This run uses the IHP SG13G2 PDK with a modified .lib file. The gates' delay, capacitance and power values were changed, so the results differ from those of the original IHP SG13G2. The other PDK files (.lef, .gds, wire RC) are unchanged.

--- src/rtl/exe_muldiv_seq.sv ---
// exe_muldiv_seq: iterative RV32M multiply/divide sequencer beside the EXE ALU.
// One operation runs over 32 CALC cycles on a shift/add-subtract datapath.
// The pipeline is stalled from acceptance through FIX. The result is then
// presented with its destination register for one done cycle.
// Optional feature: define MULDIV_DIV_EN to build the divider. Without it,
// funct3 4-7 complete in two cycles with result 0.
module exe_muldiv_seq (
  input  logic        clk,
  input  logic        rst,
  input  logic        start,
  input  logic [2:0]  funct3,
  input  logic [31:0] rs1_data,
  input  logic [31:0] rs2_data,
  input  logic [4:0]  rd_addr,
  input  logic        flush,
  output logic        stall,
  output logic        busy,
  output logic        done,
  output logic [31:0] result,
  output logic [4:0]  result_rd_addr
);

  typedef enum logic [1:0] {IDLE, CALC, FIX, DONE} state_t;

  state_t      state;
  logic [4:0]  cnt;
  logic [2:0]  op;
  logic [4:0]  rd_q;
  logic [31:0] opnd;      // multiplicand for multiply, divisor for divide
  logic [63:0] prod;      // {accumulator, remaining multiplier bits}
  logic        neg_res;   // product / quotient needs negation

`ifdef MULDIV_DIV_EN
  logic [31:0] quo;       // dividend shifts out as quotient bits shift in
  logic [31:0] rem;
  logic        neg_rem;   // remainder takes the dividend sign
  logic        div_zero;
  logic        div_ovf;
  logic [32:0] rem_shift;
  logic [32:0] rem_diff;
  logic [31:0] quo_sel;
  logic [31:0] rem_sel;
`endif

  logic        a_signed;
  logic        b_signed;
  logic        a_neg;
  logic        b_neg;
  logic [31:0] a_mag;
  logic [31:0] b_mag;
  logic [32:0] mul_sum;
  logic [63:0] prod_sel;
  logic [31:0] fix_out;

  // Operand sign handling for the instruction offered in IDLE
  always_comb begin
    a_signed = (funct3 == 3'd1) || (funct3 == 3'd2) || (funct3 == 3'd4) || (funct3 == 3'd6);
    b_signed = (funct3 == 3'd1) || (funct3 == 3'd4) || (funct3 == 3'd6);
    a_neg    = a_signed && rs1_data[31];
    b_neg    = b_signed && rs2_data[31];
    a_mag    = a_neg ? (~rs1_data + 32'd1) : rs1_data;
    b_mag    = b_neg ? (~rs2_data + 32'd1) : rs2_data;
`ifdef MULDIV_DIV_EN
    div_zero = (rs2_data == '0);
    div_ovf  = b_signed && (rs1_data == 32'h8000_0000) && (rs2_data == '1);
`endif
  end

  // One iteration of shift-add multiply and restoring divide
  always_comb begin
    mul_sum   = {1'b0, prod[63:32]} + (prod[0] ? {1'b0, opnd} : 33'd0);
`ifdef MULDIV_DIV_EN
    rem_shift = {rem, quo[31]};
    rem_diff  = rem_shift - {1'b0, opnd};
`endif
  end

  // Sign fix-up and output selection evaluated in FIX
  always_comb begin
    prod_sel = neg_res ? (~prod + 64'd1) : prod;
`ifdef MULDIV_DIV_EN
    quo_sel  = neg_res ? (~quo + 32'd1) : quo;
    rem_sel  = neg_rem ? (~rem + 32'd1) : rem;
    if (op[2])
      fix_out = op[1] ? rem_sel : quo_sel;
    else
      fix_out = (op == 3'd0) ? prod_sel[31:0] : prod_sel[63:32];
`else
    if (op[2])
      fix_out = '0;
    else
      fix_out = (op == 3'd0) ? prod_sel[31:0] : prod_sel[63:32];
`endif
  end

  // Stall is combinational from start so the accepting cycle is also held
  always_comb begin
    stall = ((state == IDLE) && start && !flush) || (state == CALC) || (state == FIX);
  end

  // Sequencer: operand capture, iteration, fix-up and registered outputs
  always_ff @(posedge clk or posedge rst) begin
    if (rst) begin
      state          <= IDLE;
      cnt            <= '0;
      op             <= '0;
      rd_q           <= '0;
      opnd           <= '0;
      prod           <= '0;
      neg_res        <= 1'b0;
      busy           <= 1'b0;
      done           <= 1'b0;
      result         <= '0;
      result_rd_addr <= '0;
`ifdef MULDIV_DIV_EN
      quo            <= '0;
      rem            <= '0;
      neg_rem        <= 1'b0;
`endif
    end else if (flush) begin
      state <= IDLE;
      cnt   <= '0;
      busy  <= 1'b0;
      done  <= 1'b0;
    end else begin
      case (state)
        IDLE: begin
          done <= 1'b0;
          if (start) begin
            op      <= funct3;
            rd_q    <= rd_addr;
            cnt     <= '0;
            neg_res <= a_neg ^ b_neg;
            busy    <= 1'b1;
`ifdef MULDIV_DIV_EN
            neg_rem <= a_neg;
            if (funct3[2]) begin
              opnd <= b_mag;
              quo  <= a_mag;
              rem  <= '0;
              // Special cases load final values and skip both CALC and sign fix-up
              if (div_zero) begin
                quo     <= '1;
                rem     <= rs1_data;
                neg_res <= 1'b0;
                neg_rem <= 1'b0;
                state   <= FIX;
              end else if (div_ovf) begin
                quo     <= 32'h8000_0000;
                rem     <= '0;
                neg_res <= 1'b0;
                neg_rem <= 1'b0;
                state   <= FIX;
              end else begin
                state   <= CALC;
              end
            end else begin
              opnd  <= a_mag;
              prod  <= {32'd0, b_mag};
              state <= CALC;
            end
`else
            opnd  <= a_mag;
            prod  <= {32'd0, b_mag};
            state <= funct3[2] ? FIX : CALC;
`endif
          end
        end
        CALC: begin
`ifdef MULDIV_DIV_EN
          if (op[2]) begin
            if (!rem_diff[32]) begin
              rem <= rem_diff[31:0];
              quo <= {quo[30:0], 1'b1};
            end else begin
              rem <= rem_shift[31:0];
              quo <= {quo[30:0], 1'b0};
            end
          end else begin
            prod <= {mul_sum, prod[31:1]};
          end
`else
          prod <= {mul_sum, prod[31:1]};
`endif
          cnt <= cnt + 5'd1;
          if (cnt == 5'd31)
            state <= FIX;
        end
        FIX: begin
          result         <= fix_out;
          result_rd_addr <= rd_q;
          done           <= 1'b1;
          state          <= DONE;
        end
        DONE: begin
          done  <= 1'b0;
          busy  <= 1'b0;
          state <= IDLE;
        end
        default: begin
          state <= IDLE;
          busy  <= 1'b0;
          done  <= 1'b0;
        end
      endcase
    end
  end

endmodule

--- config.mk ---
export PLATFORM = ihp-sg13g2
export DESIGN_NAME = exe_muldiv_seq
export DESIGN_NICKNAME = d
export VERILOG_FILES = /design/src/rtl/exe_muldiv_seq.sv
export SDC_FILE = /design/constraint.sdc
export NUM_CORES = 1
export LEC_CHECK = 0
export ABC_AREA = 1
export BUFFER_PORTS_ARGS = -buffer_cell sg13g2_buf_4
export CORE_MARGIN = 20
export CORE_UTILIZATION = 40
export DETAILED_ROUTE_END_ITERATION = 10
export LIB_FILES = /design/modified/sg13g2_stdcell_typ_1p20V_25C.lib
export PLACE_DENSITY = 0.63
export SLEW_MARGIN = 10
export SYNTH_ARGS = -nofsm -noshare
export SYNTH_HDL_FRONTEND = slang
export SYNTH_SLANG_ARGS = --single-unit
--- constraint.sdc ---
create_clock -name clk -period 4.3 [get_ports clk]
set_clock_uncertainty 0.15 [all_clocks]
set_input_delay 0.215 -clock clk [delete_from_list [all_inputs] [get_ports clk]]
set_output_delay 0.215 -clock clk [all_outputs]
set_load 0.005 [all_outputs]
--- ihp-sg13g2_excerpts/config.mk ---
# From ihp-sg13g2/config.mk (excerpt)
# A value set with ?= is a default, which the design's own settings replace.
export DONT_USE_CELLS += \
sg13g2_lgcp_1 \
sg13g2_sighold \
sg13g2_slgcp_1 \
sg13g2_dfrbp_2
export MIN_ROUTING_LAYER    ?= Metal2
export MAX_ROUTING_LAYER    ?= Metal5
--- ihp-sg13g2_excerpts/tech.lef ---
# From ihp-sg13g2/lef/sg13g2_tech.lef (excerpt)
LAYER Metal2
  TYPE ROUTING ;
  DIRECTION VERTICAL ;
  PITCH 0.48 ;
  WIDTH 0.20 ;
END Metal2
LAYER Metal3
  TYPE ROUTING ;
  DIRECTION HORIZONTAL ;
  PITCH 0.42 ;
  WIDTH 0.20 ;
END Metal3
LAYER Metal4
  TYPE ROUTING ;
  DIRECTION VERTICAL ;
  PITCH 0.48 ;
  WIDTH 0.20 ;
END Metal4
LAYER Metal5
  TYPE ROUTING ;
  DIRECTION HORIZONTAL ;
  PITCH 0.42 ;
  WIDTH 0.20 ;
END Metal5
# From ihp-sg13g2/lef/sg13g2_stdcell.lef (excerpt)
SITE CoreSite
  CLASS CORE ;
  SIZE 0.48 BY 3.78 ;
END CoreSite
--- ihp-sg13g2_excerpts/setRC.tcl ---
# From ihp-sg13g2/setRC.tcl (excerpt)
# Resistance in kohm and capacitance in pF, per um of wire. Final timing uses extracted values instead.
set_layer_rc -layer Metal2 -resistance 2.53519E-03 -capacitance 1.69121E-04
set_layer_rc -layer Metal3 -resistance 1.54329E-03 -capacitance 1.82832E-04
set_layer_rc -layer Metal4 -resistance 6.31424E-04 -capacitance 1.66454E-04
set_layer_rc -layer Metal5 -resistance 6.84051E-04 -capacitance 8.57431E-05
set_wire_rc -signal -resistance 2.07259E-03 -capacitance 1.73072E-04
set_wire_rc -clock -resistance 2.48603E-03 -capacitance 1.44812E-04
--- ihp-sg13g2_excerpts/modified/cells.lib ---
/* modified .lib: these are not the original PDK's values */
/* Excerpt of the modified library that the flow read. It holds, for a selection of cell families,
   the type with the most instances after synthesis of the first run. It also covers part of the
   worst setup path after layout of the first run. Delay tables are given for some arcs of that
   path, cut to the rows and columns near its slews and loads. The other tables are samples, cut to
   their first index points. Other cells, attributes and tables are omitted. */
/* /design/modified/sg13g2_stdcell_typ_1p20V_25C.lib (modified) */
library (sg13g2_stdcell_typ_1p20V_25C) {
  delay_model : table_lookup;
  capacitive_load_unit (1,pf);
  leakage_power_unit : "1pW";
  time_unit : "1ns";
  voltage_unit : "1V";
  nom_voltage : 1.2;
  power_lut_template (POWER_7x7ds1) {
    variable_1 : input_transition_time;
    variable_2 : total_output_net_capacitance;
  }
  lu_table_template (TIMING_DELAY_7x7ds1) {
    variable_1 : input_net_transition;
    variable_2 : total_output_net_capacitance;
  }
  power_lut_template (passive_POWER_7x1ds1) {
    variable_1 : input_transition_time;
  }
  cell (sg13g2_a21o_1) {
    area : 12.7008;
    cell_leakage_power : 77.565;
    pin (X) {
      direction : "output";
      function : "((A1*A2)+B1)";
      max_capacitance : 0.3;
      timing () {
        related_pin : "A1";
        timing_sense : positive_unate;
        timing_type : combinational;
        cell_rise (TIMING_DELAY_7x7ds1) {
          index_1 ("0.0186, 0.0966, 0.174");
          index_2 ("0.001, 0.0234");
          values ( \
            "0.0702688, 0.13177", \
            "0.101479, 0.163089", \
            "0.123598, 0.186185" \
          );
        }
      }
    }
    pin (A1) {
      direction : "input";
      capacitance : 0.00356003;
    }
    pin (A2) {
      direction : "input";
      capacitance : 0.00367762;
    }
    pin (B1) {
      direction : "input";
      capacitance : 0.00344744;
    }
  }
  cell (sg13g2_and2_1) {
    area : 9.072;
    cell_leakage_power : 55.044;
    pin (X) {
      direction : "output";
      function : "(A*B)";
      max_capacitance : 0.3;
      timing () {
        related_pin : "A";
        timing_sense : positive_unate;
        timing_type : combinational;
        cell_rise (TIMING_DELAY_7x7ds1) {
          index_1 ("0.0186, 0.0966, 0.174");
          index_2 ("0.001, 0.0234, 0.039");
          values ( \
            "0.0603307, 0.122925, 0.162694", \
            "0.0896234, 0.153103, 0.192804", \
            "0.108846, 0.173077, 0.212984" \
          );
        }
      }
    }
    pin (A) {
      direction : "input";
      capacitance : 0.00274596;
    }
    pin (B) {
      direction : "input";
      capacitance : 0.00273901;
    }
  }
  cell (sg13g2_buf_1) {
    area : 7.2576;
    cell_leakage_power : 68.3965;
    pin (X) {
      direction : "output";
      function : "A";
      max_capacitance : 0.3;
    }
    pin (A) {
      direction : "input";
      capacitance : 0.00258026;
    }
  }
  cell (sg13g2_buf_4) {
    area : 14.5152;
    pin (X) {
      direction : "output";
      function : "A";
      max_capacitance : 1.2;
      timing () {
        related_pin : "A";
        timing_sense : positive_unate;
        timing_type : combinational;
        cell_fall (TIMING_DELAY_7x7ds1) {
          index_1 ("0.0186, 0.0966");
          index_2 ("0.001, 0.0936");
          values ( \
            "0.0543268, 0.110182", \
            "0.0868652, 0.143598" \
          );
        }
      }
    }
    pin (A) {
      direction : "input";
      capacitance : 0.00422045;
    }
  }
  cell (sg13g2_dfrbpq_1) {
    area : 48.9888;
    cell_leakage_power : 311.415;
    pin (Q) {
      direction : "output";
      function : "IQ";
      max_capacitance : 0.3;
      timing () {
        related_pin : "CLK";
        timing_sense : non_unate;
        timing_type : rising_edge;
        cell_rise (TIMING_DELAY_7x7ds1) {
          index_1 ("0.0186, 0.0966, 0.174");
          index_2 ("0.001, 0.0234, 0.039");
          values ( \
            "0.156312, 0.221556, 0.264872", \
            "0.193883, 0.259702, 0.303134", \
            "0.219552, 0.28525, 0.328671" \
          );
        }
      }
    }
    pin (CLK) {
      direction : "input";
      capacitance : 0.00376676;
      internal_power () {
        rise_power (passive_POWER_7x1ds1) {
          index_1 ("0.0186, 0.0966");
          values ( \
            "0.0108259, 0.0104473" \
          );
        }
      }
    }
    pin (D) {
      direction : "input";
      capacitance : 0.00193068;
    }
    pin (RESET_B) {
      direction : "input";
      capacitance : 0.00691786;
    }
    ff (IQ,IQN) {
      clear : "RESET_B'";
      clocked_on : "CLK";
      next_state : "D";
    }
  }
  cell (sg13g2_inv_1) {
    area : 5.4432;
    cell_leakage_power : 43.4722;
    pin (Y) {
      direction : "output";
      function : "!(A)";
      max_capacitance : 0.3;
      timing () {
        related_pin : "A";
        timing_sense : negative_unate;
        timing_type : combinational;
        cell_rise (TIMING_DELAY_7x7ds1) {
          index_1 ("0.0186, 0.0966, 0.174");
          index_2 ("0.001, 0.0234");
          values ( \
            "0.0168631, 0.0696155", \
            "0.0326634, 0.104451", \
            "0.0405566, 0.132045" \
          );
        }
      }
    }
    pin (A) {
      direction : "input";
      capacitance : 0.00381371;
    }
  }
  cell (sg13g2_mux2_1) {
    area : 18.144;
    cell_leakage_power : 145.34;
    pin (X) {
      direction : "output";
      function : "(!S*A0)+(S*A1)";
      max_capacitance : 0.3;
      timing () {
        related_pin : "A0";
        timing_sense : positive_unate;
        timing_type : combinational;
        cell_rise (TIMING_DELAY_7x7ds1) {
          index_1 ("0.0186, 0.0966");
          index_2 ("0.001, 0.0234, 0.039");
          values ( \
            "0.0839835, 0.159055, 0.206242", \
            "0.121735, 0.19716, 0.24445" \
          );
        }
      }
    }
    pin (A0) {
      direction : "input";
      capacitance : 0.00305861;
    }
    pin (A1) {
      direction : "input";
      capacitance : 0.00317307;
    }
    pin (S) {
      direction : "input";
      capacitance : 0.00555534;
    }
  }
  cell (sg13g2_nand2_1) {
    area : 7.2576;
    cell_leakage_power : 46.31;
    pin (Y) {
      direction : "output";
      function : "!(A*B)";
      max_capacitance : 0.3;
      internal_power () {
        related_pin : "B";
        rise_power (POWER_7x7ds1) {
          index_1 ("0.0186, 0.0966");
          index_2 ("0.001, 0.0234");
          values ( \
            "0.00168797, 0.00181564", \
            "0.00155596, 0.00169785" \
          );
        }
      }
    }
    pin (A) {
      direction : "input";
      capacitance : 0.00354969;
    }
    pin (B) {
      direction : "input";
      capacitance : 0.00366309;
    }
  }
  cell (sg13g2_nand2b_1) {
    area : 9.072;
    pin (Y) {
      direction : "output";
      function : "!(!A_N*B)";
      max_capacitance : 0.3;
      timing () {
        related_pin : "A_N";
        timing_sense : positive_unate;
        timing_type : combinational;
        cell_fall (TIMING_DELAY_7x7ds1) {
          index_1 ("0.0186, 0.0966, 0.174, 0.3294");
          index_2 ("0.001, 0.0234, 0.039");
          values ( \
            "0.0476142, 0.120601, 0.169301", \
            "0.0720922, 0.14553, 0.194347", \
            "0.0872784, 0.160942, 0.209761", \
            "0.108415, 0.18291, 0.231916" \
          );
        }
      }
    }
    pin (A_N) {
      direction : "input";
      capacitance : 0.00275788;
    }
    pin (B) {
      direction : "input";
      capacitance : 0.00372121;
    }
  }
  cell (sg13g2_nand4_1) {
    area : 10.8864;
    pin (Y) {
      direction : "output";
      function : "!(A*B*C*D)";
      max_capacitance : 0.3;
      timing () {
        related_pin : "B";
        timing_sense : negative_unate;
        timing_type : combinational;
        cell_fall (TIMING_DELAY_7x7ds1) {
          index_1 ("0.0186, 0.0966");
          index_2 ("0.001, 0.0234");
          values ( \
            "0.0541296, 0.18939", \
            "0.0737994, 0.213731" \
          );
        }
      }
    }
    pin (A) {
      direction : "input";
      capacitance : 0.00353137;
    }
    pin (B) {
      direction : "input";
      capacitance : 0.00370272;
    }
    pin (C) {
      direction : "input";
      capacitance : 0.00372576;
    }
    pin (D) {
      direction : "input";
      capacitance : 0.00368919;
    }
  }
  cell (sg13g2_nor2_1) {
    area : 7.2576;
    cell_leakage_power : 48.9249;
    pin (Y) {
      direction : "output";
      function : "!(A+B)";
      max_capacitance : 0.3;
    }
    pin (A) {
      direction : "input";
      capacitance : 0.00398329;
    }
    pin (B) {
      direction : "input";
      capacitance : 0.00382397;
    }
  }
  cell (sg13g2_nor3_1) {
    area : 9.072;
    pin (Y) {
      direction : "output";
      function : "!(A+B+C)";
      max_capacitance : 0.3;
      timing () {
        related_pin : "C";
        timing_sense : negative_unate;
        timing_type : combinational;
        cell_rise (TIMING_DELAY_7x7ds1) {
          index_1 ("0.0186, 0.0966");
          index_2 ("0.001, 0.0234, 0.039");
          values ( \
            "0.05497, 0.255903, 0.392517", \
            "0.079928, 0.28532, 0.42247" \
          );
        }
      }
    }
    pin (A) {
      direction : "input";
      capacitance : 0.00394438;
    }
    pin (B) {
      direction : "input";
      capacitance : 0.00395916;
    }
    pin (C) {
      direction : "input";
      capacitance : 0.00379738;
    }
  }
  cell (sg13g2_o21ai_1) {
    area : 9.072;
    cell_leakage_power : 54.4552;
    pin (Y) {
      direction : "output";
      function : "!((A1+A2)*B1)";
      max_capacitance : 0.3;
      timing () {
        related_pin : "A1";
        timing_sense : negative_unate;
        timing_type : combinational;
        cell_rise (TIMING_DELAY_7x7ds1) {
          index_1 ("0.0186, 0.0966");
          index_2 ("0.001, 0.0234");
          values ( \
            "0.078873, 0.26388", \
            "0.112511, 0.302118" \
          );
        }
      }
      internal_power () {
        related_pin : "B1";
        rise_power (POWER_7x7ds1) {
          index_1 ("0.0186, 0.0966");
          index_2 ("0.001, 0.0234");
          values ( \
            "0.00136365, 0.00177718", \
            "0.00124016, 0.00158713" \
          );
        }
      }
    }
    pin (A1) {
      direction : "input";
      capacitance : 0.00418072;
    }
    pin (A2) {
      direction : "input";
      capacitance : 0.00414234;
    }
    pin (B1) {
      direction : "input";
      capacitance : 0.00397994;
    }
  }
  cell (sg13g2_or2_1) {
    area : 9.072;
    cell_leakage_power : 95.3628;
    pin (X) {
      direction : "output";
      function : "(A+B)";
      max_capacitance : 0.3;
      timing () {
        related_pin : "A";
        timing_sense : positive_unate;
        timing_type : combinational;
        cell_rise (TIMING_DELAY_7x7ds1) {
          index_1 ("0.0186, 0.0966");
          index_2 ("0.001, 0.0234");
          values ( \
            "0.0620034, 0.134575", \
            "0.102883, 0.176031" \
          );
        }
      }
    }
    pin (A) {
      direction : "input";
      capacitance : 0.00269094;
    }
    pin (B) {
      direction : "input";
      capacitance : 0.00250386;
    }
  }
  cell (sg13g2_xnor2_1) {
    area : 14.5152;
    cell_leakage_power : 122.703;
    pin (Y) {
      direction : "output";
      function : "!(A^B)";
      max_capacitance : 0.3;
      timing () {
        related_pin : "A";
        timing_sense : non_unate;
        timing_type : combinational;
        cell_rise (TIMING_DELAY_7x7ds1) {
          index_1 ("0.0186, 0.0966, 0.174");
          index_2 ("0.001, 0.0234");
          values ( \
            "0.055484, 0.190143", \
            "0.0835766, 0.222955", \
            "0.101028, 0.251294" \
          );
        }
      }
    }
    pin (A) {
      direction : "input";
      capacitance : 0.00562179;
    }
    pin (B) {
      direction : "input";
      capacitance : 0.00508831;
    }
  }
}
# results with the modified .lib
## After elaboration in Yosys (flattened, before gate mapping)

Index checks and enable logic that the tools add are counted.

- Reduce and logical (&&, ||, !) cells: 25
- Bitwise operators: 5
- Multiplexer cells: 21
- Equal/unequal tests: 11
- Add/sub/neg operators: 5

Operators with widths:

| cell | number |
|---|---|
| $mux 32 | 5 |
| $mux 64 | 2 |
| $pmux 64 s2 | 1 |
| $add 32x1->32 const B | 2 |
| $add 64x1->64 const B | 1 |
| $not 32->32 | 2 |
| $not 64->64 | 1 |
| $add 32x32->33 | 1 |
| $mux 5 | 2 |
| $pmux 5 s2 | 1 |
| $reduce_bool 3->1 | 3 |
| $mux 2 | 4 |
| $pmux 2 s4 | 1 |
| $reduce_and 2->1 | 4 |
| $logic_or 1x1->1 | 7 |
| $eq 3x3->1 const B | 2 |
| $reduce_and 3->1 | 2 |
| $add 5x1->5 const B | 1 |
| $eq 5x5->1 const B | 1 |
| $eq 2x2->1 const B | 2 |
| $logic_and 1x1->1 | 4 |
| $pmux 1 s2 | 2 |
| $eq 3x1->1 const B | 1 |
| $eq 3x2->1 const B | 1 |
| 12 further kinds | 14 |

- Input port bits: 76
- Bits in registers: 151
- Word-level logic and storage cells: 78
- Output and inout bits: 40

## Depth between registers and ports, before layout

Gate-level depths: netlist of the first run.

- Word-level depth: 7
- Mapped depth: 33
- Mapped depth without buffers: 32

## Worst setup path before layout of the first run

Ideal clock, no wire load.

- Kind: reg-to-reg
- From: reg prod[0]
- To: reg result[23]
- Buffers on the path: 1
- Cell stages (with the launch flop): 25
- Data required time: 4.034 ns
- Setup time: 0.116 ns
- Arrival time: 2.308 ns
- Path slack: 1.726 ns
- Cell sequence: dfrbpq_1 > buf_16 > nor2_2 > nand4_1 > inv_2 > nand4_1 > inv_2 > nand4_1 > nor2b_2 > nand4_1 > nor2b_2 > nand4_1 > nor2b_2 > nand3_1 > nor2b_2 > nand2_2 > nor2_2 > nand4_1 > nand2_2 > nand2_2 > xnor2_1 > nand2_1 > nand2_2 > nand2_2 > nand2_2

- Longest elaborated chain between the ends: 5

RTL lines:

| item | RTL line | RTL |
|---|---|---|
| start: declaration | 30 | `logic [63:0] prod;` |
| start signal: assignment | 164 | `prod <= {32'd0, b_mag};` |
| start signal: assignment | 183 | `prod <= {mul_sum, prod[31:1]};` |
| $not 64->64 | 80 | `prod_sel = neg_res ? (~prod + 64'd1) : prod;` |
| $add 64x1->64 | 80 |  |
| $mux 64 | 80 |  |
| $mux 32 | 92 | `fix_out = (op == 3'd0) ? prod_sel[31:0] : prod_sel[63:32];` |
| $mux 32 | 89 | `if (op[2])` |
| end signal: assignment | 190 | `result <= fix_out;` |
| end: declaration | 19 | `output logic [31:0] result,` |

No other way between the ends.
A chain may end at the register's enable or synchronous reset.

## Worst setup path in the final report of the first run

- From: in rs1_data[0]
- To: reg opnd[31]

- Longest elaborated chain between the ends: 3

RTL lines:

| item | RTL line | RTL |
|---|---|---|
| start: declaration | 12 | `input logic [31:0] rs1_data,` |
| $not 32->32 | 61 | `a_mag = a_neg ? (~rs1_data + 32'd1) : rs1_data;` |
| $add 32x1->32 | 61 |  |
| $mux 32 | 61 |  |
| end signal: assignment | 163 | `opnd <= a_mag;` |
| end: declaration | 29 | `logic [31:0] opnd;` |

No other way between the ends.

## The excerpt's cells in the synthesized netlist of the first run

Instances and area:

| library cell | number | total area (µm²) |
|---|---|---|
| nand2_1 | 392 | 2845.0 |
| inv_1 | 245 | 1333.6 |
| o21ai_1 | 194 | 1760.0 |
| dfrbpq_1 | 151 | 7397.3 |
| a21o_1 | 69 | 876.4 |
| buf_1 | 67 | 486.3 |
| xnor2_1 | 65 | 943.5 |
| nand2b_1 | 58 | 526.2 |
| nor2_1 | 51 | 370.1 |
| nand4_1 | 24 | 261.3 |
| mux2_1 | 8 | 145.2 |
| nor3_1 | 7 | 63.5 |
| and2_1 | 3 | 27.2 |
| buf_4 | 2 | 29.0 |
| or2_1 | 1 | 9.1 |
| other types (13) | 287 | 2786.9 |
| total | 1624 | 19860.4 |

## Worst setup path after layout of the first run, arc by arc

With extracted wires. A load is pins plus wire; the timer also models wire resistance, so a delay can differ from the table's value at that load.

- Kind: input-to-reg
- Input arrival: 0.2150 ns

Arc by arc:

| library cell | arc | edges | input wire delay (ns) | input slew (ns) | output load (pF) | cell delay (ns) |
|---|---|---|---|---|---|---|
| dlygate4sd3_1 | A -> X | fall -> fall | 0.0000 | 0.0000 | 0.0046 | 0.3142 |
| buf_4 | A -> X | fall -> fall | 0.0000 | 0.0359 | 0.0148 | 0.0698 |
| inv_1 | A -> Y | fall -> rise | 0.0002 | 0.0229 | 0.0146 | 0.0502 |
| nand4_1 | B -> Y | rise -> fall | 0.0001 | 0.0536 | 0.0116 | 0.1279 |
| inv_1 | A -> Y | fall -> rise | 0.0001 | 0.1209 | 0.0092 | 0.0637 |
| nand3_1 | A -> Y | rise -> fall | 0.0001 | 0.0508 | 0.0080 | 0.0750 |
| nor2_1 | B -> Y | fall -> rise | 0.0000 | 0.0689 | 0.0119 | 0.1183 |
| nand3_1 | A -> Y | rise -> fall | 0.0000 | 0.1180 | 0.0085 | 0.0952 |
| nor2_1 | B -> Y | fall -> rise | 0.0000 | 0.0789 | 0.0078 | 0.0962 |
| nand2_1 | A -> Y | rise -> fall | 0.0001 | 0.0884 | 0.0112 | 0.0766 |
| nor2_1 | B -> Y | fall -> rise | 0.0002 | 0.0631 | 0.0075 | 0.0892 |
| nand2_1 | A -> Y | rise -> fall | 0.0000 | 0.0840 | 0.0096 | 0.0694 |
| [... 4 more ...] | n/a | n/a | n/a | n/a | n/a | n/a |
| nor3_1 | C -> Y | fall -> rise | 0.0001 | 0.0739 | 0.0078 | 0.1347 |
| nand2_1 | A -> Y | rise -> fall | 0.0001 | 0.1367 | 0.0082 | 0.0756 |
| nor2_1 | B -> Y | fall -> rise | 0.0000 | 0.0571 | 0.0121 | 0.1156 |
| nand3_1 | A -> Y | rise -> fall | 0.0001 | 0.1185 | 0.0075 | 0.0898 |
| nand2b_1 | A_N -> Y | fall -> fall | 0.0000 | 0.0731 | 0.0086 | 0.0897 |
| nor2_1 | B -> Y | fall -> rise | 0.0001 | 0.0480 | 0.0220 | 0.1724 |
| nand4_1 | A -> Y | rise -> fall | 0.0003 | 0.1954 | 0.0142 | 0.1719 |
| nand2b_1 | A_N -> Y | fall -> fall | 0.0002 | 0.1541 | 0.0040 | 0.0934 |
| nand2_1 | A -> Y | fall -> rise | 0.0000 | 0.0315 | 0.0045 | 0.0278 |
| nand3_1 | A -> Y | rise -> fall | 0.0000 | 0.0548 | 0.0024 | 0.0493 |
| dlygate4sd3_1 | A -> X | fall -> fall | 0.0000 | 0.0459 | 0.0041 | 0.3347 |
| nand2_1 | A -> Y | fall -> rise | 0.0000 | 0.0347 | 0.0032 | 0.0256 |

- Arrival time: 3.1860 ns
- Data required time: 4.3725 ns
- Path slack: 1.1865 ns

# results with the modified .lib
==> impl_metrics.toml, run 1 <==
[setup_path]
cp.required_ns = 4.37
critPathMaxFanout = 5
worst_setup_path_start_kind = "input port"
arrival_ns = 3.19
path_delay_family = "simple AND/OR/NAND/NOR gates"
cpPeakStageDelay_ns = 0.33
r2r-end = "result[31]$_DFFE_PP0P_"
slowest_stage = "dlygate4sd3_1"
worst_setup_path_end_kind = "register"
reg2reg_from = "prod[0]$_DFFE_PP0P_"
criticalPathCategory = "in -> reg"
r2r_slack_ns = 1.20
path_buf_inv = 5
r2r_cells = 24

[logic_synthesis]
synth-simple-area-share = 0.324
synthMuxAreaShare = 0.00731
synth_seq_cells = 151
yosysWarnings = 1
synth_xor_xnor_area_share = 0.0585
syn-num-nets = 1700
synth_cell_types = 28
ys_seq_area_frac = 0.372
synth_compound_area_frac = 0.141
synth_cells = 1624
synth_area_mm2 = 0.0199
syn_avg_cell_area_um2 = 12.2
synth_comb_area_leader = "simple AND/OR/NAND/NOR gates"

[grt]
metal4_usage = 0.000628
grt_pass1_wl_um = 67100
grt_max_degree = 17
use_metal2 = 0.179
globalRouteOverflowTotal = 0
antenna_found_initial = 0
gr-usage-metal3 = 0.147
grt-busiest-layer = "Metal2"
grt.total_usage = 0.0809
grt_pass1_vias = 11200

[run_status]
violations = "fanout limit"
status = "finished with violations"

[finish]
n_antenna_cell = 0
seqCellArea_mm2 = 0.00740
multiInputGateArea_mm2 = 0.0105
syn_to_final_growth_pct = 20.6
drive_gt1_frac = 0.0949
fillers = 2970
stdcell_count = 1876
nets = 1945

[floorplan]
rows = 58
design.core.area_mm2 = 0.0487
dieArea_mm2 = 0.0691
tap_cells = 0
fp.dieH_um = 263
die_x_um = 263
io_pins = 116
start_util = 0.408

[clock_tree]
cts.sinks = 151
h-tree-depth = 5
cts_resized = 0
cts_tree = "done"
clk_latency_ns = 0.34
cts.clk_slew.worst_paths_ns = 0.02
cts-root-buf = "buf_8"
cts_buffers = 49
clock_path_buffers = 3

[routing]
wl_um = 42500
via_count = 10800
vias_per_cell = 5.74
wl_per_cell_um = 22.6
dr.pass1.iters = 5
final_antenna_net_count = 0
drt_iter0_markers = 349
drc = 0

[sta]
fin_crit_ns = 3.11
hold-worst-slack_ns = 0.0109
slew_viol_final = 0
hold_viol = 0
finalSetupTns_ns = 0
setup_viol = 0
period_share = 0.724
worst_pin_slew_ns = 0.465
fanout_violations = 1
slew-limit-headroom = 0.815
rsz0062_at_grt = "no"
fmax_mhz = 321

[power_and_ir_drop]
clkPwrFrac = 0.251
power.density_mw_per_mm2 = 309
power_mw = 7.41
seqPwrFrac = 0.404
pwr-share-comb = 0.344
p_int_mw = 4.88
ir_drop_mv = 12.4
p_sw_mw = 2.53
leakage_nw = 762
swShare = 0.341

[place]
gp_congestion = 0.501
placedCellCount = 1780
portBuffers = 115
dp_hpwl_um = 34300

[min_path]
holdPathStages = 4
min_to = "opnd[16]$_DFFE_PP0P_"
hp-start = "rs1_data[16]"
min_path_type = "in -> reg"

[job]
max_cap_viol_count = 0
layout by cell type, fill, tap and decap left out:
cell           synthesis  layout
xor2_1                15      15
nor2_2                 2       2
and4_1                 1       1
nand2b_1              58      58
dlygate4sd3_1          0      38
nor4_1                 2       2
nand3_1              226     226
dfrbpq_1             151     151
buf_4                  2     115
and2_1                 3       3
o21ai_1              194     194
nand3b_1               8       8
nand2_2                6       6
buf_1                 67     114
nor3_1                 7       7
buf_16                 1      16
a21o_1                69      69
a22oi_1                1       1
nor2b_2                4       4
xnor2_1               65      65
inv_1                245     254
nand4_1               24      24
mux2_1                 8       8
nand2_1              392     392
inv_2                  2       2
buf_8                  0      33
nor2_1                51      51
a21oi_1               16      16
or2_1                  1       1
layout make-up:
type,count,area share
clock buffers,49,0.0628
clock inverters,9,0.00205
inverters,247,0.0563
multi-input cells,1153,0.440
flip-flops and latches,151,0.309
repair buffers,267,0.130
synth_stat cells:
cell | n | share of area
a21o_1 | 69 | 0.044
a21oi_1 | 16 | 0.0073
a22oi_1 | 1 | 0.00055
and2_1 | 3 | 0.0014
and4_1 | 1 | 0.00073
buf_1 | 67 | 0.024
buf_16 | 1 | 0.0023
buf_2 | 3 | 0.0014
buf_4 | 2 | 0.0015
dfrbpq_1 | 151 | 0.37
inv_1 | 245 | 0.067
inv_2 | 2 | 0.00073
mux2_1 | 8 | 0.0073
nand2_1 | 392 | 0.14
nand2_2 | 6 | 0.0033
nand2b_1 | 58 | 0.026
nand3_1 | 226 | 0.10
nand3b_1 | 8 | 0.0051
nand4_1 | 24 | 0.013
nor2_1 | 51 | 0.019
nor2_2 | 2 | 0.0011
nor2b_2 | 4 | 0.0026
nor3_1 | 7 | 0.0032
nor4_1 | 2 | 0.0011
o21ai_1 | 194 | 0.089
or2_1 | 1 | 0.00046
xnor2_1 | 65 | 0.048
xor2_1 | 15 | 0.011
stage by stage:
step | setup WS [ns] | utilization | area (µm²)
final | 1.19 | 0.491 | 23900
after global routing | 0.806 | 0.491 | 23900
after CTS | 1.18 | 0.491 | 23900
after detailed placement | 1.25 | 0.447 | 21800
after global placement | 1.36 | 0.447 | 21800
after floorplan | 0.866 | - | 19900
worst reg2reg max path: stages, from the launching register on:
cell and delay [ns]:
dfrbpq_1 0.23, nor2_2 0.13, nand4_1 0.19, inv_2 0.06, nand4_1 0.14, inv_2 0.06
nand4_1 0.15, nor2b_2 0.11, nand4_1 0.17, nor2b_2 0.13, nand4_1 0.15, nor2b_2 0.20
nand3_1 0.14, nor2b_2 0.10, nand2_2 0.06, nor2_2 0.16, nand4_1 0.16, nand2_2 0.06
buf_1 0.16, nand3_1 0.09, nand2_1 0.04, nand3_1 0.06, nand2_1 0.03, nand2_1 0.04
nand2_1 0.03
power by group through the flow:
stage / combinational (mW) / clock, mW / sequential (mW)
finish: 2.55 / 1.86 / 3.00
global route: 2.86 / 1.94 / 3.05
CTS: 2.55 / 1.87 / 3.00
detailed placement: 2.51 / 0 / 3.01
global placement: 2.49 / 0 / 3.00
floorplan: 1.85 / 0 / 2.87
cell families after synthesis:
family	after synthesis
AO/OA/AOI/OAI	280
AND/OR/NAND/NOR	785
buffers and inverters	320
XOR/XNOR	80
flip-flops	151
multiplexers	8
worst max path at each step:
stage / end / depth (start not counted) / startpoint / slack, ns
6_report: opnd[31]$_DFFE_PP0P_ / 28 / rs1_data[0] / 1.19
5_1_grt: opnd[31]$_DFFE_PP0P_ / 28 / rs1_data[0] / 0.81
4_1_cts: opnd[31]$_DFFE_PP0P_ / 28 / rs1_data[0] / 1.18
3_5_place_dp: result[31]$_DFFE_PP0P_ / 24 / prod[0]$_DFFE_PP0P_ / 1.25
3_3_place_gp: result[27]$_DFFE_PP0P_ / 24 / prod[0]$_DFFE_PP0P_ / 1.36
2_1_floorplan: busy$_DFFE_PP0P_ / 1 / rst / 0.87
repair_timing:
item | 4_1_cts | 5_1_grt
endpoints found under the hold margin | 40 | 0
hold buffers | 38 | 0
setup buffers | 0 | 0
flip-flops by register name, summed over array words and instances (netlist names), 2 cells and up:
signal          flops
result_rd_addr      5
opnd               32
prod               64
cnt                 5
op                  3
rd_q                5
state               2
result             32
per-layer routing:
layer | wire, µm | vias up
Metal1 | - | 5842
Metal3 | 21000 | 150
Metal4 | 874 | 0
Metal5 | 0 | -
Metal2 | 20600 | 4773
Note: power is estimated with default switching activity, not from simulation.
==> run 2: changes to the inputs <==
clock period = 3 ns   (was 4.3 ns; I/O delays follow)
# results with the modified .lib
==> impl_metrics.toml, run 2 (synthesis results as in run 1) <==
[setup_path]
r2r_slack_ns = 0.26
slowest_stage = "dlygate4sd3_1"
cp.required_ns = 3.07
worst_setup_path_end_kind = "register"
cpPeakStageDelay_ns = 0.34
cpMostUsedCell = "nand2_1"
path_delay_family = "simple AND/OR/NAND/NOR gates"
worst_setup_path_start_kind = "input port"
criticalPathCategory = "in -> reg"
path_buf_inv = 5
critPathMaxFanout = 4
arrival_ns = 2.83

[routing]
vias_per_cell = 5.69
wl_um = 43300
wl_per_cell_um = 22.3
drt_iter0_markers = 475
wl_metal4_um = 781
metal3WireLength_um = 21200
drc = 0
final_antenna_net_count = 0
wl_metal2_um = 21200
via_count = 11100
dr.pass1.iters = 5

[sta]
hold_viol = 0
rsz0062_at_grt = "yes"
fmax_mhz = 361
slew-limit-headroom = 0.798
worst_pin_slew_ns = 0.507
slew_viol_final = 0
period_share = 0.923
fanout_violations = 1
hold-worst-slack_ns = 0.0171
setup_viol = 0
fin_crit_ns = 2.77

[power_and_ir_drop]
power.density_mw_per_mm2 = 431
ir_drop_mv = 16.7
power_mw = 10.7
leakage_nw = 751

[clock_tree]
cts_buffers = 49
cts.clk_slew.worst_paths_ns = 0.03
clk_latency_ns = 0.33
cts-root-buf = "buf_8"
clock_path_buffers = 3
h-tree-depth = 5
cts_tree = "done"
cts.sinks = 151

[grt]
gr-usage-metal3 = 0.146
grt_pass1_vias = 11400
metal4_usage = 0.000628
antenna_found_initial = 0
grt.total_usage = 0.0818
grt-busiest-layer = "Metal2"
grt_max_degree = 17
use_metal2 = 0.184
grt_pass1_wl_um = 68100
globalRouteOverflowTotal = 0

[run_status]
status = "finished with violations"
violations = "fanout limit"

[finish]
syn_to_final_growth_pct = 25.1
fillers = 2890
largest-register = "prod"
nets = 2010
largest_reg_flops = 64
final_cell_mix = "391 x nand2_1, 253 x inv_1, 226 x nand3_1"
drive_gt1_frac = 0.0999
layout_commonest_cell = "nand2_1"
top_regs = "prod (64), opnd (32), result (32)"
n_antenna_cell = 0

[floorplan]
die_x_um = 263
dieArea_mm2 = 0.0691
design.core.area_mm2 = 0.0487
tap_cells = 0
fp.dieH_um = 263
io_pins = 116
start_util = 0.408
rows = 58

[place]
gp_congestion = 0.500
portBuffers = 115
dp_hpwl_um = 34500

[job]
max_cap_viol_count = 0

[min_path]
min_path_type = "in -> reg"
==> run 2: layout make-up <==
| class | instances | area (µm²) | share of cell area |
|---|---|---|---|
| Sequential cell | 151 | 7400 | 0.298 |
| Multi-Input combinational cell | 1153 | 10600 | 0.426 |
| Clock inverter | 9 | 49.0 | 0.00197 |
| Inverter | 247 | 1350 | 0.0543 |
| Clock buffer | 49 | 1500 | 0.0605 |
| Timing Repair Buffer | 332 | 3980 | 0.160 |
==> run 2: worst min-delay path, cell delays in order <==
cell and delay (ns):
buf_4 0.06, o21ai_1 0.08, xnor2_1 0.11, o21ai_1 0.07
==> run 2: layer usage <==
| metal | part of all wire | vias up |
|---|---|---|
| Metal1 | - | 5957 |
| Metal2 | 0.49 | 4949 |
| Metal3 | 0.49 | 137 |
| Metal4 | 0.018 | 7 |
| Metal5 | 0.0013 | - |
==> run 2: worst paths after layout <==
kind / from / to / cells after the start
max: rs1_data[1] / opnd[28]$_DFFE_PP0P_ / 28
min: rs1_data[0] / opnd[2]$_DFFE_PP0P_ / 4
max reg2reg: prod[1]$_DFFE_PP0P_ / result[31]$_DFFE_PP0P_ / 24
min reg2reg: result[31]$_DFFE_PP0P_ / result[31]$_DFFE_PP0P_ / 2
max in group asynchronous: rst / opnd[7]$_DFFE_PP0P_ / 6
min in group asynchronous: rst / prod[31]$_DFFE_PP0P_ / 3
==> run 2: report_power, final <==
group / switching [mW] / internal (mW)
Combinational: 2.30 / 1.47
Sequential: 0.519 / 3.76
Clock: 0.832 / 1.83
Total: 3.65 / 7.05
==> run 2: metrics by stage <==
stage | cell area, µm² | utilization | setup WS (ns) | TNS (ns) | instances
CTS | 24700 | 0.507 | 0.0520 | 0 | 1929
detailed placement | 21900 | 0.449 | 0.212 | 0 | 1791
finish | 24900 | 0.510 | 0.232 | 0 | 1941
global placement | 21900 | 0.449 | 0.287 | 0 | 1791
floorplan | 19900 | - | 0.426 | 0 | 1624
global route | 24900 | 0.510 | -0.0116 | -0.0262 | 1941
==> run 2: repair_timing <==
| item | in CTS | in global routing |
|---|---|---|
| hold buffers | 80 | 0 |
| setup buffers | 0 | 12 |
| endpoints found under the hold margin | 79 | 0 |
| gates resized for setup | 0 | 12 |
| setup endpoints to repair | 0 | 7 |
==> run 3: changes to the inputs <==
ABC_AREA = 0   (was 1)
# results with the modified .lib
==> impl_metrics.toml, run 3 <==
[clock_tree]
cts.sinks = 151
cts-root-buf = "buf_8"
clk_latency_ns = 0.34
cts.clk_slew.worst_paths_ns = 0.03
h-tree-depth = 5
clock_path_buffers = 3
cts_resized = 0
cts_buffers = 49
cts_tree = "done"

[logic_synthesis]
synth-main-ff-cell = "dfrbpq_1"
yosysWarnings = 1
ys_seq_area_frac = 0.350
synth.top_cell.area_share = 0.350
synth_cell_types = 33
synth_area_mm2 = 0.0211
yosys.area.top_type = "dfrbpq_1"
syn_avg_cell_area_um2 = 13.3
ys_top_cells_by_area = "dfrbpq_1 35%, o21ai_1 10%, xnor2_1 8.5%"
synthTopCellsByCount = "232 x o21ai_1, 202 x nand2_1, 151 x dfrbpq_1"
synth_cells = 1587
yosys.cell_count.top_type = "o21ai_1"
synth_seq_cells = 151
syn-num-nets = 1663

[finish]
n_antenna_cell = 0
final_cell_mix = "232 x o21ai_1, 202 x nand2_1, 151 x dfrbpq_1"
drive_gt1_frac = 0.101
layout_commonest_cell = "o21ai_1"
fillers = 3098
largest_reg_flops = 64
top_regs = "prod (64), opnd (32), result (32)"
largest-register = "prod"
syn_to_final_growth_pct = 21.0
nets = 1909
multiInputGateArea_mm2 = 0.0121
seqCellArea_mm2 = 0.00740

[grt]
grt_pass1_wl_um = 75100
grt_max_degree = 17
grt_pass1_vias = 11700
globalRouteOverflowTotal = 0
grt.total_usage = 0.0858
antenna_found_initial = 0

[power_and_ir_drop]
swShare = 0.344
p_int_mw = 6.83
power_mw = 10.4
power.density_mw_per_mm2 = 407
p_sw_mw = 3.58
seqPwrFrac = 0.422
ir_drop_mv = 6.08
leakage_nw = 821
clkPwrFrac = 0.257
pwr-share-comb = 0.322

[routing]
wl_per_cell_um = 26.3
wl_metal4_um = 1350
vias_per_cell = 6.21
wl_um = 48300
wl_metal2_um = 23900
metal3WireLength_um = 23000
drt_iter0_markers = 549
drc = 0
top_layer = "Metal5"
dr.pass1.iters = 5
via_count = 11400
final_antenna_net_count = 0

[sta]
fin_crit_ns = 2.84
fanout_violations = 1
setup_viol = 0
slew-limit-headroom = 0.750
finalSetupTns_ns = 0
hold_viol = 0
rsz0062_at_grt = "no"
slew_viol_final = 0
period_share = 0.946
fmax_mhz = 352
setup_slack_ns = 0.161
worst_pin_slew_ns = 0.628

[place]
dp_hpwl_um = 38000
portBuffers = 115
gp_congestion = 0.522
dp_slack_ns = 0.436

[run_status]
violations = "fanout limit"
status = "finished with violations"

[setup_path]
worst_setup_path_end_kind = "register"
cp-endpoint = "opnd[31]$_DFFE_PP0P_"
arrival_ns = 2.89
worst_setup_path_start_kind = "input port"
r2r-end = "result[7]$_DFFE_PP0P_"
r2r_slack_ns = 0.42
cp.required_ns = 3.05
r2r_cells = 11
critPathMaxFanout = 5
cp-startpoint = "rs1_data[0]"
criticalPathCategory = "in -> reg"
reg2reg_from = "prod[0]$_DFFE_PP0P_"

[floorplan]
fp.dieH_um = 270
die_x_um = 270
start_util = 0.406
dieArea_mm2 = 0.0728
io_pins = 116
design.core.area_mm2 = 0.0520
tap_cells = 0
rows = 60

[job]
max_cap_viol_count = 0

[min_path]
hp-start = "rs2_data[7]"
min_path_type = "in -> reg"
-- run 3: how the worst min path moves through the flow --
stage	cells past startpoint	slack [ns]	endpoint
after floorplan	2	0.11	result[29]$_DFFE_PP0P_
after global placement	2	0.12	result[29]$_DFFE_PP0P_
after detailed placement	2	0.13	result[29]$_DFFE_PP0P_
after CTS	5	0.008	prod[7]$_DFFE_PP0P_
after global routing	5	0.03	prod[6]$_DFFE_PP0P_
final	5	0.02	prod[7]$_DFFE_PP0P_
-- run 3: logic make-up (layout without fill, tap and decap cells) --
kind of cell / after synthesis / in the layout / synth area share
and+or+nand+nor: 580 / 580 / 0.242
AOI/OAI and AO/OA: 430 / 430 / 0.198
buffers and inverters: 234 / 487 / 0.0754
xor gates and xnor gates: 175 / 175 / 0.120
DFF: 151 / 151 / 0.350
muxes: 17 / 17 / 0.0146
-- run 3: per-layer routing --
metal / up-vias / global-route usage
Metal5: - / 0
Metal4: 2 / 0.00196
Metal3: 234 / 0.149
Metal2: 5211 / 0.197
Metal1: 5983 / -
-- run 3: layout make-up --
class / count / area share
clock buffers: 49 / 0.0588
clock inverters: 9 / 0.00192
inverters: 88 / 0.0188
multi-input cells: 1202 / 0.475
flip-flops and latches: 151 / 0.289
repair buffers: 341 / 0.156
-- run 3: power groups by stage --
stage / Clock (mW) / Combinational [mW] / Sequential [mW]
floorplan: 0 / 2.61 / 3.94
global placement: 0 / 3.18 / 4.40
detailed placement: 0 / 3.22 / 4.41
CTS: 2.69 / 3.33 / 4.39
global route: 2.79 / 3.70 / 4.48
finish: 2.67 / 3.34 / 4.38
-- run 3: repair_timing --
item / 4_1_cts / 5_1_grt
hold buffers: 75 / 0
hold endpoints to repair: 76 / 0
setup buffers: 0 / 5
endpoints found under the setup margin: 0 / 2
-- run 3: worst max-delay path: stages --
cell           delay, ns
dlygate4sd3_1       0.32
buf_4               0.07
or3_1               0.24
nor4_2              0.22
and4_1              0.24
nand4_1             0.21
or4_1               0.31
nor4_2              0.22
nand3b_1            0.17
nor3_2              0.11
nor2b_1             0.13
o21ai_1             0.07
dlygate4sd3_1       0.34
o21ai_1             0.09
-- run 3: through the flow --
step / hold WS, ns / utilization / cell area, µm² / cells
global route: 0.0317 / 0.491 / 25600 / 1840
finish: 0.0249 / 0.491 / 25600 / 1840
floorplan: 0.105 / - / 21100 / 1587
CTS: 0.00828 / 0.491 / 25500 / 1835
detailed placement: 0.130 / 0.437 / 22800 / 1702
global placement: 0.115 / 0.437 / 22800 / 1702
